<file path="config.mk">
export PLATFORM = asap7
export DESIGN_NAME = tick_debouncer
export DESIGN_NICKNAME = d
export VERILOG_FILES = /design/src/rtl/tick_debouncer_pkg.sv /design/src/rtl/sync_2ff.sv /design/src/rtl/tick_debouncer.sv
export SDC_FILE = /design/constraint.sdc
export NUM_CORES = 1
export LEC_CHECK = 0
export BUFFER_PORTS_ARGS = -buffer_cell BUFx2_ASAP7_75t_R
export CORE_AREA = 2 2 6.1 6.3
export CORNER = BC
export CTS_CLUSTER_DIAMETER = 8
export CTS_CLUSTER_SIZE = 16
export DETAILED_ROUTE_END_ITERATION = 6
export DIE_AREA = 0 0 8.1 8.3
export HOLD_SLACK_MARGIN = 6.0
export PLACE_DENSITY = 0.59
export RECOVER_POWER = 25
export SYNTH_ARGS = -nofsm -noshare
export SYNTH_HDL_FRONTEND = slang
export SYNTH_SLANG_ARGS = --single-unit
</file>
<file path="constraint.sdc">
# times in ps, capacitances in fF
create_clock -name clk -period 142 [get_ports clk]
set_clock_uncertainty 10 [all_clocks]
set_input_delay 21.3 -clock clk [delete_from_list [all_inputs] [get_ports clk]]
set_output_delay 21.3 -clock clk [all_outputs]
set_load 0.5 [all_outputs]
</file>
<file path="src/rtl/tick_debouncer_pkg.sv">
// Shared types and limits for the tick-based debouncer.
package tick_debouncer_pkg;

  typedef enum logic [1:0] {
    ST_LO  = 2'd0,
    CHK_HI = 2'd1,
    ST_HI  = 2'd2,
    CHK_LO = 2'd3
  } state_t;

  localparam int STABLE_TICKS_MAX = 255;

endpackage

</file>
<file path="src/rtl/sync_2ff.sv">
// Generic two-flop synchronizer with asynchronous active-low reset to a chosen value.
module sync_2ff #(
  parameter int               WIDTH       = 1,
  parameter logic [WIDTH-1:0] RESET_VALUE = '0
) (
  input  logic             clk,
  input  logic             reset,
  input  logic [WIDTH-1:0] d,
  output logic [WIDTH-1:0] q
);

  logic [WIDTH-1:0] meta;

  always_ff @(posedge clk or negedge reset) begin
    if (!reset) begin
      meta <= RESET_VALUE;
      q    <= RESET_VALUE;
    end else begin
      meta <= d;
      q    <= meta;
    end
  end

endmodule

</file>
<file path="src/rtl/tick_debouncer.sv">
// Debounces a single-bit level, measuring stability in ticks; emits rise/fall strobes.
// Define TICK_DEBOUNCER_SYNC_EN to put a 2-flop synchronizer in front of btn_in.
module tick_debouncer
  import tick_debouncer_pkg::*;
#(
  parameter int   STABLE_TICKS = 4,
  parameter logic INIT_LEVEL   = 1'b0,
  localparam int  CNT_WIDTH    = $clog2(STABLE_TICKS + 1)
) (
  input  logic clk,
  input  logic reset,
  input  logic tick,
  input  logic btn_in,
  output logic level,
  output logic rise,
  output logic fall
);

  localparam logic [CNT_WIDTH-1:0] CNT_LAST   = CNT_WIDTH'(STABLE_TICKS - 1);
  localparam state_t               STATE_INIT = INIT_LEVEL ? ST_HI : ST_LO;

  logic                 btnS;
  state_t               state, stateNext;
  logic [CNT_WIDTH-1:0] cnt, cntNext;
  logic                 levelNext, riseNext, fallNext;

`ifdef TICK_DEBOUNCER_SYNC_EN
  sync_2ff #(
    .WIDTH      (1),
    .RESET_VALUE(INIT_LEVEL)
  ) u_sync (
    .clk  (clk),
    .reset(reset),
    .d    (btn_in),
    .q    (btnS)
  );
`else
  assign btnS = btn_in;
`endif

  always_ff @(posedge clk or negedge reset) begin
    if (!reset) begin
      state <= STATE_INIT;
      cnt   <= '0;
      level <= INIT_LEVEL;
      rise  <= 1'b0;
      fall  <= 1'b0;
    end else begin
      state <= stateNext;
      cnt   <= cntNext;
      level <= levelNext;
      rise  <= riseNext;
      fall  <= fallNext;
    end
  end

  // A tick on the edge that enters a check is deliberately not counted.
  always_comb begin
    stateNext = state;
    cntNext   = cnt;
    levelNext = level;
    riseNext  = 1'b0;
    fallNext  = 1'b0;
    case (state)
      ST_LO: begin
        if (btnS) begin
          stateNext = CHK_HI;
          cntNext   = '0;
        end
      end
      ST_HI: begin
        if (!btnS) begin
          stateNext = CHK_LO;
          cntNext   = '0;
        end
      end
      CHK_HI: begin
        if (!btnS) begin
          stateNext = ST_LO;
          cntNext   = '0;
        end else if (tick) begin
          if (cnt == CNT_LAST) begin
            stateNext = ST_HI;
            cntNext   = '0;
            levelNext = 1'b1;
            riseNext  = 1'b1;
          end else begin
            cntNext = cnt + CNT_WIDTH'(1);
          end
        end
      end
      CHK_LO: begin
        if (btnS) begin
          stateNext = ST_HI;
          cntNext   = '0;
        end else if (tick) begin
          if (cnt == CNT_LAST) begin
            stateNext = ST_LO;
            cntNext   = '0;
            levelNext = 1'b0;
            fallNext  = 1'b1;
          end else begin
            cntNext = cnt + CNT_WIDTH'(1);
          end
        end
      end
      default: begin
        stateNext = STATE_INIT;
        cntNext   = '0;
      end
    endcase
  end

endmodule
</file>
==> results of run 1 <==
-- repair_timing --
item / CTS / global route
endpoints found under the hold margin: 10 / 0
gates cloned: 0 / 0
hold buffers: 4 / 0
setup endpoints to repair: 4 / 5
setup buffers: 2 / 1
pin swaps: 2 / 3
resized for setup: 1 / 1
-- cells by family after synthesis --
kind of cell / share of synthesized area [%]
XOR/XNOR: 2.806
other: 0.7653
flip-flops: 53.06
AND/OR/NAND/NOR: 19.13
AO/OA/AOI/OAI: 18.11
buffers and inverters: 6.122
-- how the worst max path moves through the flow --
stage                         from  endpoint  slack (ps)  cells after the start
after floorplan             cnt[0]     level         -13                      4
after global placement      cnt[1]     level          -2                      4
after detailed placement  state[1]    cnt[1]          -3                      4
after CTS                 state[1]    cnt[1]          -3                      4
after global routing        cnt[0]     level          -9                      4
final                     state[1]    cnt[1]          -5                      4
-- power breakdown --
part	internal, mW	switching [mW]
Combinational	0.0642	0.0471
Sequential	0.0710	0.00645
Clock	0.0283	0.0290
-- state kept, by name, summed over array words and instances (netlist names) --
signal  cells
cnt         3
fall        1
level       1
rise        1
state       2
-- critical path, stage by stage, from the launching register on --
cell and delay (ps):
DFFASRHQNx1 44, XOR2x2 26, OR2x6 20, OR4x1 27
OAI21x1 6
-- layer usage --
layer,global-route usage [%],routed length (um),vias to the layer above
M7,0,0,-
M2,4.327,38,229
M6,0,0,0
M1,-,-,179
M4,1.140,10,8
M3,3.993,51,19
M5,1.556,6,0
-- layout make-up --
cell class	count	area, um2	area share [%]
multi-input combinational	21	2.347	26.05
tie	8	0.3499	3.883
inverter	8	0.3499	3.883
tap	30	0.8748	9.709
clock buffer	3	0.2187	2.427
timing repair buffer	22	1.837	20.39
sequential	8	3.033	33.66
-- synthesized netlist by cell type (all sizes together) --
library cell and n:
XOR2 1, OAI21 1, OA21 3, NAND2 3
NOR2 3, OR4 1, OR2 1, DFFASRHQN 8
OAI22 2, AO22 1, AND3 2, AO21 2
INV 8, TIEHI 1, AND4 1
-- stage by stage --
stage / TNS, ps / utilization [%] / std cells
2_1_floorplan: -36.69 / - / 45
3_3_place_gp: -3.729 / 50.72 / 91
3_5_place_dp: -5.587 / 50.72 / 91
4_1_cts: -8.870 / 55.32 / 100
5_1_grt: -17.76 / 55.68 / 100
6_report: -8.855 / 55.68 / 100
==> flow_summary.yaml, run 1 <==
critical_path:
  reg2regPathDepth: 4
  worstPathArrival_ps: 152
  path_max_fanout: 5
  worstPathRequired_ps: 146
  critPathLaunchType: "register"
  r2r-end: "cnt[1]"
  r2r_slack_ps: -5
  rr_startpoint: "state[1]"
  endpoint_kind: "register"
  worstSetupPathType: "register to register"
global_route:
  grt_pass1_wl_um: 183
  overflow: 0
  grt_pass1_vias: 424
  grt_util_all_layers_pct: 2.227
  grt_max_degree: 9
die:
  rows: 15
  io_pins: 7
  core_area_um2: 16.18
  die_y_um: 8.300
  dieArea_um2: 67.23
  fp.dieW_um: 8.100
  start_util_pct: 35.31
detailed_routing:
  post-route-drc-count: 0
  ant_nets: 0
  routed_via_density: 4.350
  wire_per_inst_um: 1.080
  drt-total-wl_um: 108
  vias: 435
  drtPass1Iterations: 2
  drt_iter0_drc: 12
final_layout:
  drive_gt1_share_pct: 47.14
  nFillCells: 93
  syn2layout_area_growth_pct: 57.66
  nets: 76
  final_common_cell: "BUFx2"
  fin_area_um2: 9.010
  antennaDiodeCount: 0
  layout_common_cells: "BUFx2, BUFx3, INVx1, DFFASRHQNx1, TIEHIx1"
worst_hold_path:
  whs_endpoint: "rise"
  min_path_cells: 3
  hold_path_class: "primary input to register"
  hold_start: "btn_in"
power:
  powerDensity_nw_per_um2: 27310
  leakage_nw: 4.708
  finalPower_mw: 0.2460
  ir_drop_mv: 4.276
clocking:
  clkLatencyLatePin_ps: 28
  cts_buffers: 3
  h-tree-depth: 1
  clock-sinks: 8
  cts_tree: "built"
  root_buffer: "BUFx2"
  clkTransAtPathRegs_ps: 11
  clockBufferDepth: 2
placed_design:
  pre_cts_ws_ps: -2.528
  dp_hpwl_um: 82.10
  numPortBuffers: 6
  gp_congestion: 0.4910
  dpl-instance-area_um2: 8.209
sta:
  relSlewSlack_pct: 91.38
  hold_viol: 0
  whs_ps: 7.548
  setup-violations-final: 2
  drv_slew: 0
  setup_ws_ps: -5.498
  max_freq_mhz: 6780
  fin_crit_sh_pct: 103.9
  fin_crit_ps: 147.5
  rsz0062_at_grt: "true"
  max_slew.worst_pin.slew_ps: 27.58
logic_synthesis:
  yosysTopAreaCellShare_pct: 53.06
  syn_area_per_cell_um2: 0.1504
  synth_area_leaders: "DFFASRHQNx1, INVx1, OA21x2"
  yosys.area.top_type: "DFFASRHQNx1"
  syn_inst: 38
  synth_seq_cells: 8
  ys_types: 15
  yosysSeqAreaShare_pct: 53.06
  synth.cell_area_um2: 5.715
  ys_warn_count: 1
flow_run:
  cap_violations: 0
outcome:
  violations: "negative setup slack"
  status: "complete, but fails checks"
No activity file was read; power rests on OpenSTA's default activity.
==> run 2: changes to the inputs <==
--- a/config.mk
+++ b/config.mk
@@ -5,6 +5,7 @@
 export SDC_FILE = /design/constraint.sdc
 export NUM_CORES = 1
 export LEC_CHECK = 0
+export ABC_AREA = 1
 export BUFFER_PORTS_ARGS = -buffer_cell BUFx2_ASAP7_75t_R
 export CORE_AREA = 2 2 6.1 6.3
 export CORNER = BC
@@ -13,7 +14,7 @@
 export DETAILED_ROUTE_END_ITERATION = 6
 export DIE_AREA = 0 0 8.1 8.3
 export HOLD_SLACK_MARGIN = 6.0
-export PLACE_DENSITY = 0.59
+export PLACE_DENSITY = 0.67
 export RECOVER_POWER = 25
 export SYNTH_ARGS = -nofsm -noshare
 export SYNTH_HDL_FRONTEND = slang
==> flow_summary.yaml, run 2 <==
final_layout:
  nets: 74
  drive_gt1_share_pct: 44.12
  antennaDiodeCount: 0
  reg.largest.list: "cnt (3), state (2)"
  layout_common_cells: "BUFx2, DFFASRHQNx1, TIEHIx1"
  syn2layout_area_growth_pct: 39.83
  final_common_cell: "BUFx2"
  top_register: "cnt"
  largest_register_ffs: 3
sta:
  fin_crit_sh_pct: 94.64
  whs_ps: 10.71
  hold_viol: 0
  relSlewSlack_pct: 90.56
  max_slew.worst_pin.slew_ps: 30.19
  setup_ws_ps: 7.616
  fin_crit_ps: 134.4
  rsz0062_at_grt: "false"
  fin_setup_tns_ps: 0
  drv_slew: 0
  setup-violations-final: 0
  max_freq_mhz: 7441
critical_path:
  crit_path_start: "state[1]"
  worstSetupPathType: "register to register"
  path_delay_family: "flip-flops"
  critPathLaunchType: "register"
  endpoint: "cnt[2]"
  crit_chain: "AND2x4 -> NOR2x1 -> NAND2x2 -> OAI22x1"
  r2r-end: "cnt[2]"
  path_max_fanout: 3
  worstPathArrival_ps: 138
  rr_startpoint: "state[1]"
  cp.depth: 4
  worstPathRequired_ps: 146
  endpoint_kind: "register"
  reg2regPathDepth: 4
  crit_path_max_incr_delay_ps: 49
  slowest_stage: "DFFASRHQNx1"
  r2r_slack_ps: 8
  worst-path-buf-inv: 0
logic_synthesis:
  ys_warn_count: 1
  synthArstFlopShare_pct: 100.0
  synth_seq_cells: 8
  syn_area_per_cell_um2: 0.1621
  ys_types: 18
  synth.cell_area_um2: 6.809
  yosysTopAreaCellShare_pct: 44.54
  yosys.area.top_type: "DFFASRHQNx1"
  yosysMostFrequentCell: "DFFASRHQNx1"
  yosysSeqAreaShare_pct: 44.54
  synth_common_cells: "DFFASRHQNx1, INVx1"
  synth_area_leaders: "DFFASRHQNx1, NAND2x2, OAI22x1"
  syn_inst: 42
  yosys_most_used_dff: "DFFASRHQNx1"
clocking:
  clkLatencyLatePin_ps: 28
  clkTransAtPathRegs_ps: 11
  clockBufferDepth: 2
  clock-sinks: 8
  cts_setup_buffers: 0
  h-tree-depth: 1
  cts_resized: 0
  cts_buffers: 3
  cts_tree: "built"
  root_buffer: "BUFx2"
power:
  p_clk_share_pct: 35.4
  powerDensity_nw_per_um2: 16970
  combPwrFrac_pct: 27.7
  p_int_mw: 0.1042
  seq_power_share_pct: 36.9
  switchingPower_mw: 0.05735
  leakage_nw: 4.575
  finalPower_mw: 0.1615
  switching_share_pct: 35.50
  ir_drop_mv: 3.135
die:
  rows: 15
  core_area_um2: 16.18
  fp.dieW_um: 8.100
  start_util_pct: 42.07
  io_pins: 7
  die_y_um: 8.300
  dieArea_um2: 67.23
global_route:
  grt_pass1_vias: 437
  grt_max_degree: 9
  grt_util_all_layers_pct: 2.269
  grt_pass1_wl_um: 187
  overflow: 0
detailed_routing:
  post-route-drc-count: 0
  ant_nets: 0
  vias: 419
  drt_iter0_drc: 4
  drt-total-wl_um: 102
  wire_per_inst_um: 1.041
  drtPass1Iterations: 2
  routed_via_density: 4.276
placed_design:
  numPortBuffers: 6
  gp_congestion: 0.4957
  dp_hpwl_um: 87.60
  pre_cts_ws_ps: 9.085
worst_hold_path:
  min_path_cells: 3
  hold_path_class: "primary input to register"
flow_run:
  cap_violations: 0
outcome:
  status: "finished clean"
[run 2: metrics by stage]
step / std cells / utilization, % / cell area [um2]
2_1_floorplan: 49 / - / 7.115
3_3_place_gp: 91 / 55.68 / 9.010
3_5_place_dp: 91 / 55.68 / 9.010
4_1_cts: 98 / 58.83 / 9.521
5_1_grt: 98 / 58.83 / 9.521
6_report: 98 / 58.83 / 9.521
[run 2: cells by family after synthesis]
kind of cell	synth area share, %
DFF	44.54
other	0.6424
xor gates and xnor gates	4.711
buffers and inverters	7.281
AOI/OAI and AO/OA	14.56
and+or+nand+nor	28.27
[run 2: layout make-up]
type,instances,area (um2)
clock buffers,3,0.2187
fillers,91,6.663
inverters,10,0.4957
multi-input cells,23,3.237
flip-flops and latches,8,3.033
well taps,30,0.8748
tie cells,8,0.3499
repair buffers,16,1.312
[run 2: power by group through the flow]
stage	clock network, mW	logic [mW]	registers (mW)
finish	0.0571	0.0448	0.0597
floorplan	0	0.0269	0.0626
detailed placement	0	0.0425	0.0608
global placement	0	0.0424	0.0608
CTS	0.0577	0.0450	0.0597
global route	0.0612	0.0470	0.0599
[run 2: how the worst min path moves through the flow]
stage,from,to
after floorplan,reset,cnt[0]
after global placement,reset,state[0]
after detailed placement,reset,rise
after CTS,tick,cnt[0]
after global routing,tick,cnt[0]
final,tick,cnt[0]
[run 2: timing repair]
item                                    CTS  global route
hold buffers                              4             0
endpoints found under the setup margin    0             0
hold endpoints to repair                  9             0
[run 2: layer usage]
| metal | track usage [%] | wire length [um] | up-vias | share of wire [%] |
|---|---|---|---|---|
| M1 | - | - | 173 | - |
| M2 | 4.121 | 37 | 222 | 36 |
| M3 | 4.364 | 50 | 16 | 49 |
| M4 | 1.260 | 9 | 8 | 8.8 |
| M5 | 1.431 | 5 | 0 | 4.9 |
| M6 | 0 | 0 | 0 | 0 |
| M7 | 0 | 0 | - | 0 |
[run 2: worst min-delay path, delay by kind of cell]
kind	cells	cell delay, ps
xor+xnor	1	18
buf+inv	1	14
compound gates	1	6
==> run 3: changes to the inputs <==
==> constraint.sdc (replaced) <==
# times in ps, capacitances in fF
create_clock -name clk -period 142 [get_ports clk]
set_clock_uncertainty 10 [all_clocks]
set_input_delay 7.1 -clock clk [delete_from_list [all_inputs] [get_ports clk]]
set_output_delay 7.1 -clock clk [all_outputs]
set_load 0.5 [all_outputs]
==> flow_summary.yaml, run 3 (same netlist as run 2, synthesis figures left out) <==
detailed_routing:
  routed_via_density: 4.317
  post-route-drc-count: 0
  drt_iter0_drc: 4
  ant_nets: 0
  wire_per_inst_um: 1.050
  drtPass1Iterations: 2
  vias: 436
  drt-total-wl_um: 106
clocking:
  cts_tree: "built"
  cts_buffers: 3
  clkTransAtPathRegs_ps: 11
  clock-sinks: 8
  clkLatencyLatePin_ps: 28
  h-tree-depth: 1
  cts_setup_buffers: 0
  root_buffer: "BUFx2"
  clockBufferDepth: 2
power:
  ir_drop_mv: 3.146
  leakage_nw: 4.706
  powerDensity_nw_per_um2: 16780
  finalPower_mw: 0.1634
critical_path:
  path_max_fanout: 3
  critPathLaunchType: "register"
  endpoint_kind: "register"
  worstSetupPathType: "register to register"
  path_delay_family: "flip-flops"
  worstPathRequired_ps: 146
  worst-path-buf-inv: 0
  crit_chain: "AND2x4 -> NOR2x1 -> NAND2x2 -> OAI22x1"
  crit_path_max_incr_delay_ps: 49
  worstPathArrival_ps: 138
  slowest_stage: "DFFASRHQNx1"
die:
  rows: 15
  dieArea_um2: 67.23
  io_pins: 7
  fp.dieW_um: 8.100
  start_util_pct: 42.07
  die_y_um: 8.300
  core_area_um2: 16.18
sta:
  fin_crit_sh_pct: 94.51
  drv_slew: 0
  hold_viol: 0
  max_slew.worst_pin.slew_ps: 30.20
  setup-violations-final: 0
  fin_crit_ps: 134.2
  whs_ps: 7.860
  setup_ws_ps: 7.800
  max_freq_mhz: 7452
  relSlewSlack_pct: 90.56
  rsz0062_at_grt: "false"
  fin_setup_tns_ps: 0
global_route:
  grt_max_degree: 9
  grt_pass1_wl_um: 192
  grt_util_all_layers_pct: 2.321
  grt_pass1_vias: 456
  overflow: 0
placed_design:
  dp.cells: 91
  pre_cts_ws_ps: 9.085
  numPortBuffers: 6
  gp_congestion: 0.4957
  dp_hpwl_um: 87.60
final_layout:
  syn2layout_area_growth_pct: 43.04
  reg.largest.list: "cnt (3), state (2)"
  top_register: "cnt"
  layout_common_cells: "BUFx2, DFFASRHQNx1, TIEHIx1"
  fin_cells: 101
  antennaDiodeCount: 0
  drive_gt1_share_pct: 46.48
  nets: 77
  final_common_cell: "BUFx2"
  largest_register_ffs: 3
  nFillCells: 89
flow_run:
  cap_violations: 0
outcome:
  status: "finished clean"
worst_hold_path:
  hold_path_class: "primary input to register"
run 3: changes by cell type in the layout (fill, tap and decap cells not counted), sizes merged:
cell,delta
BUF,+3
run 3: path summary, 6_finish.rpt:
path	startpoint	to	slack (ps)	cells past startpoint
setup reg to reg	state[1]	cnt[2]	8	4
min in group asynchronous	reset	rise	11	5
hold reg to reg	level	level	37	3
setup / recovery	state[1]	cnt[2]	8	4
hold / removal	tick	cnt[0]	8	4
max in group asynchronous	reset	cnt[1]	97	5
run 3: power by group:
| part | internal (mW) | total, mW | switching [mW] |
|---|---|---|---|
| logic | 0.0209 | 0.0466 | 0.0257 |
| registers | 0.0563 | 0.0597 | 0.00331 |
| clock network | 0.0283 | 0.0572 | 0.0289 |
run 3: area by class of cell:
class / count / area, um2 / area share [%]
multi-input cells: 23 / 3.237 / 33.23
flip-flops and latches: 8 / 3.033 / 31.14
repair buffers: 19 / 1.531 / 15.72
well taps: 30 / 0.8748 / 8.982
inverters: 10 / 0.4957 / 5.090
tie cells: 8 / 0.3499 / 3.593
clock buffers: 3 / 0.2187 / 2.246
run 3: per-stage QoR:
stage | util, % | cell area (um2)
final | 60.18 | 9.739
after global routing | 60.18 | 9.739
after CTS | 60.18 | 9.739
after detailed placement | 55.68 | 9.010
after global placement | 55.68 | 9.010
after floorplan | - | 7.115
run 3: timing repair:
item	in CTS	in global routing
hold endpoints to repair	12	0
resized for setup	0	0
hold buffers	7	0
endpoints found under the setup margin	0	0
run 3: metal layers:
layer  up-vias  wire length [um]  track usage, %  share of wire, %
M7           -                 0               0                 0
M6           0                 0               0                 0
M2         237                39           4.173                37
M1         179                 -               -                 -
M5           0                 5           1.431               4.7
M4           8                 8           1.260               7.5
M3          12                52           4.550                49
run 3: worst min-delay path: cells and delay by family:
family / cells / cell delay, ps
XOR/XNOR: 1 / 18
buffers and inverters: 2 / 25
AO/OA/AOI/OAI: 1 / 6
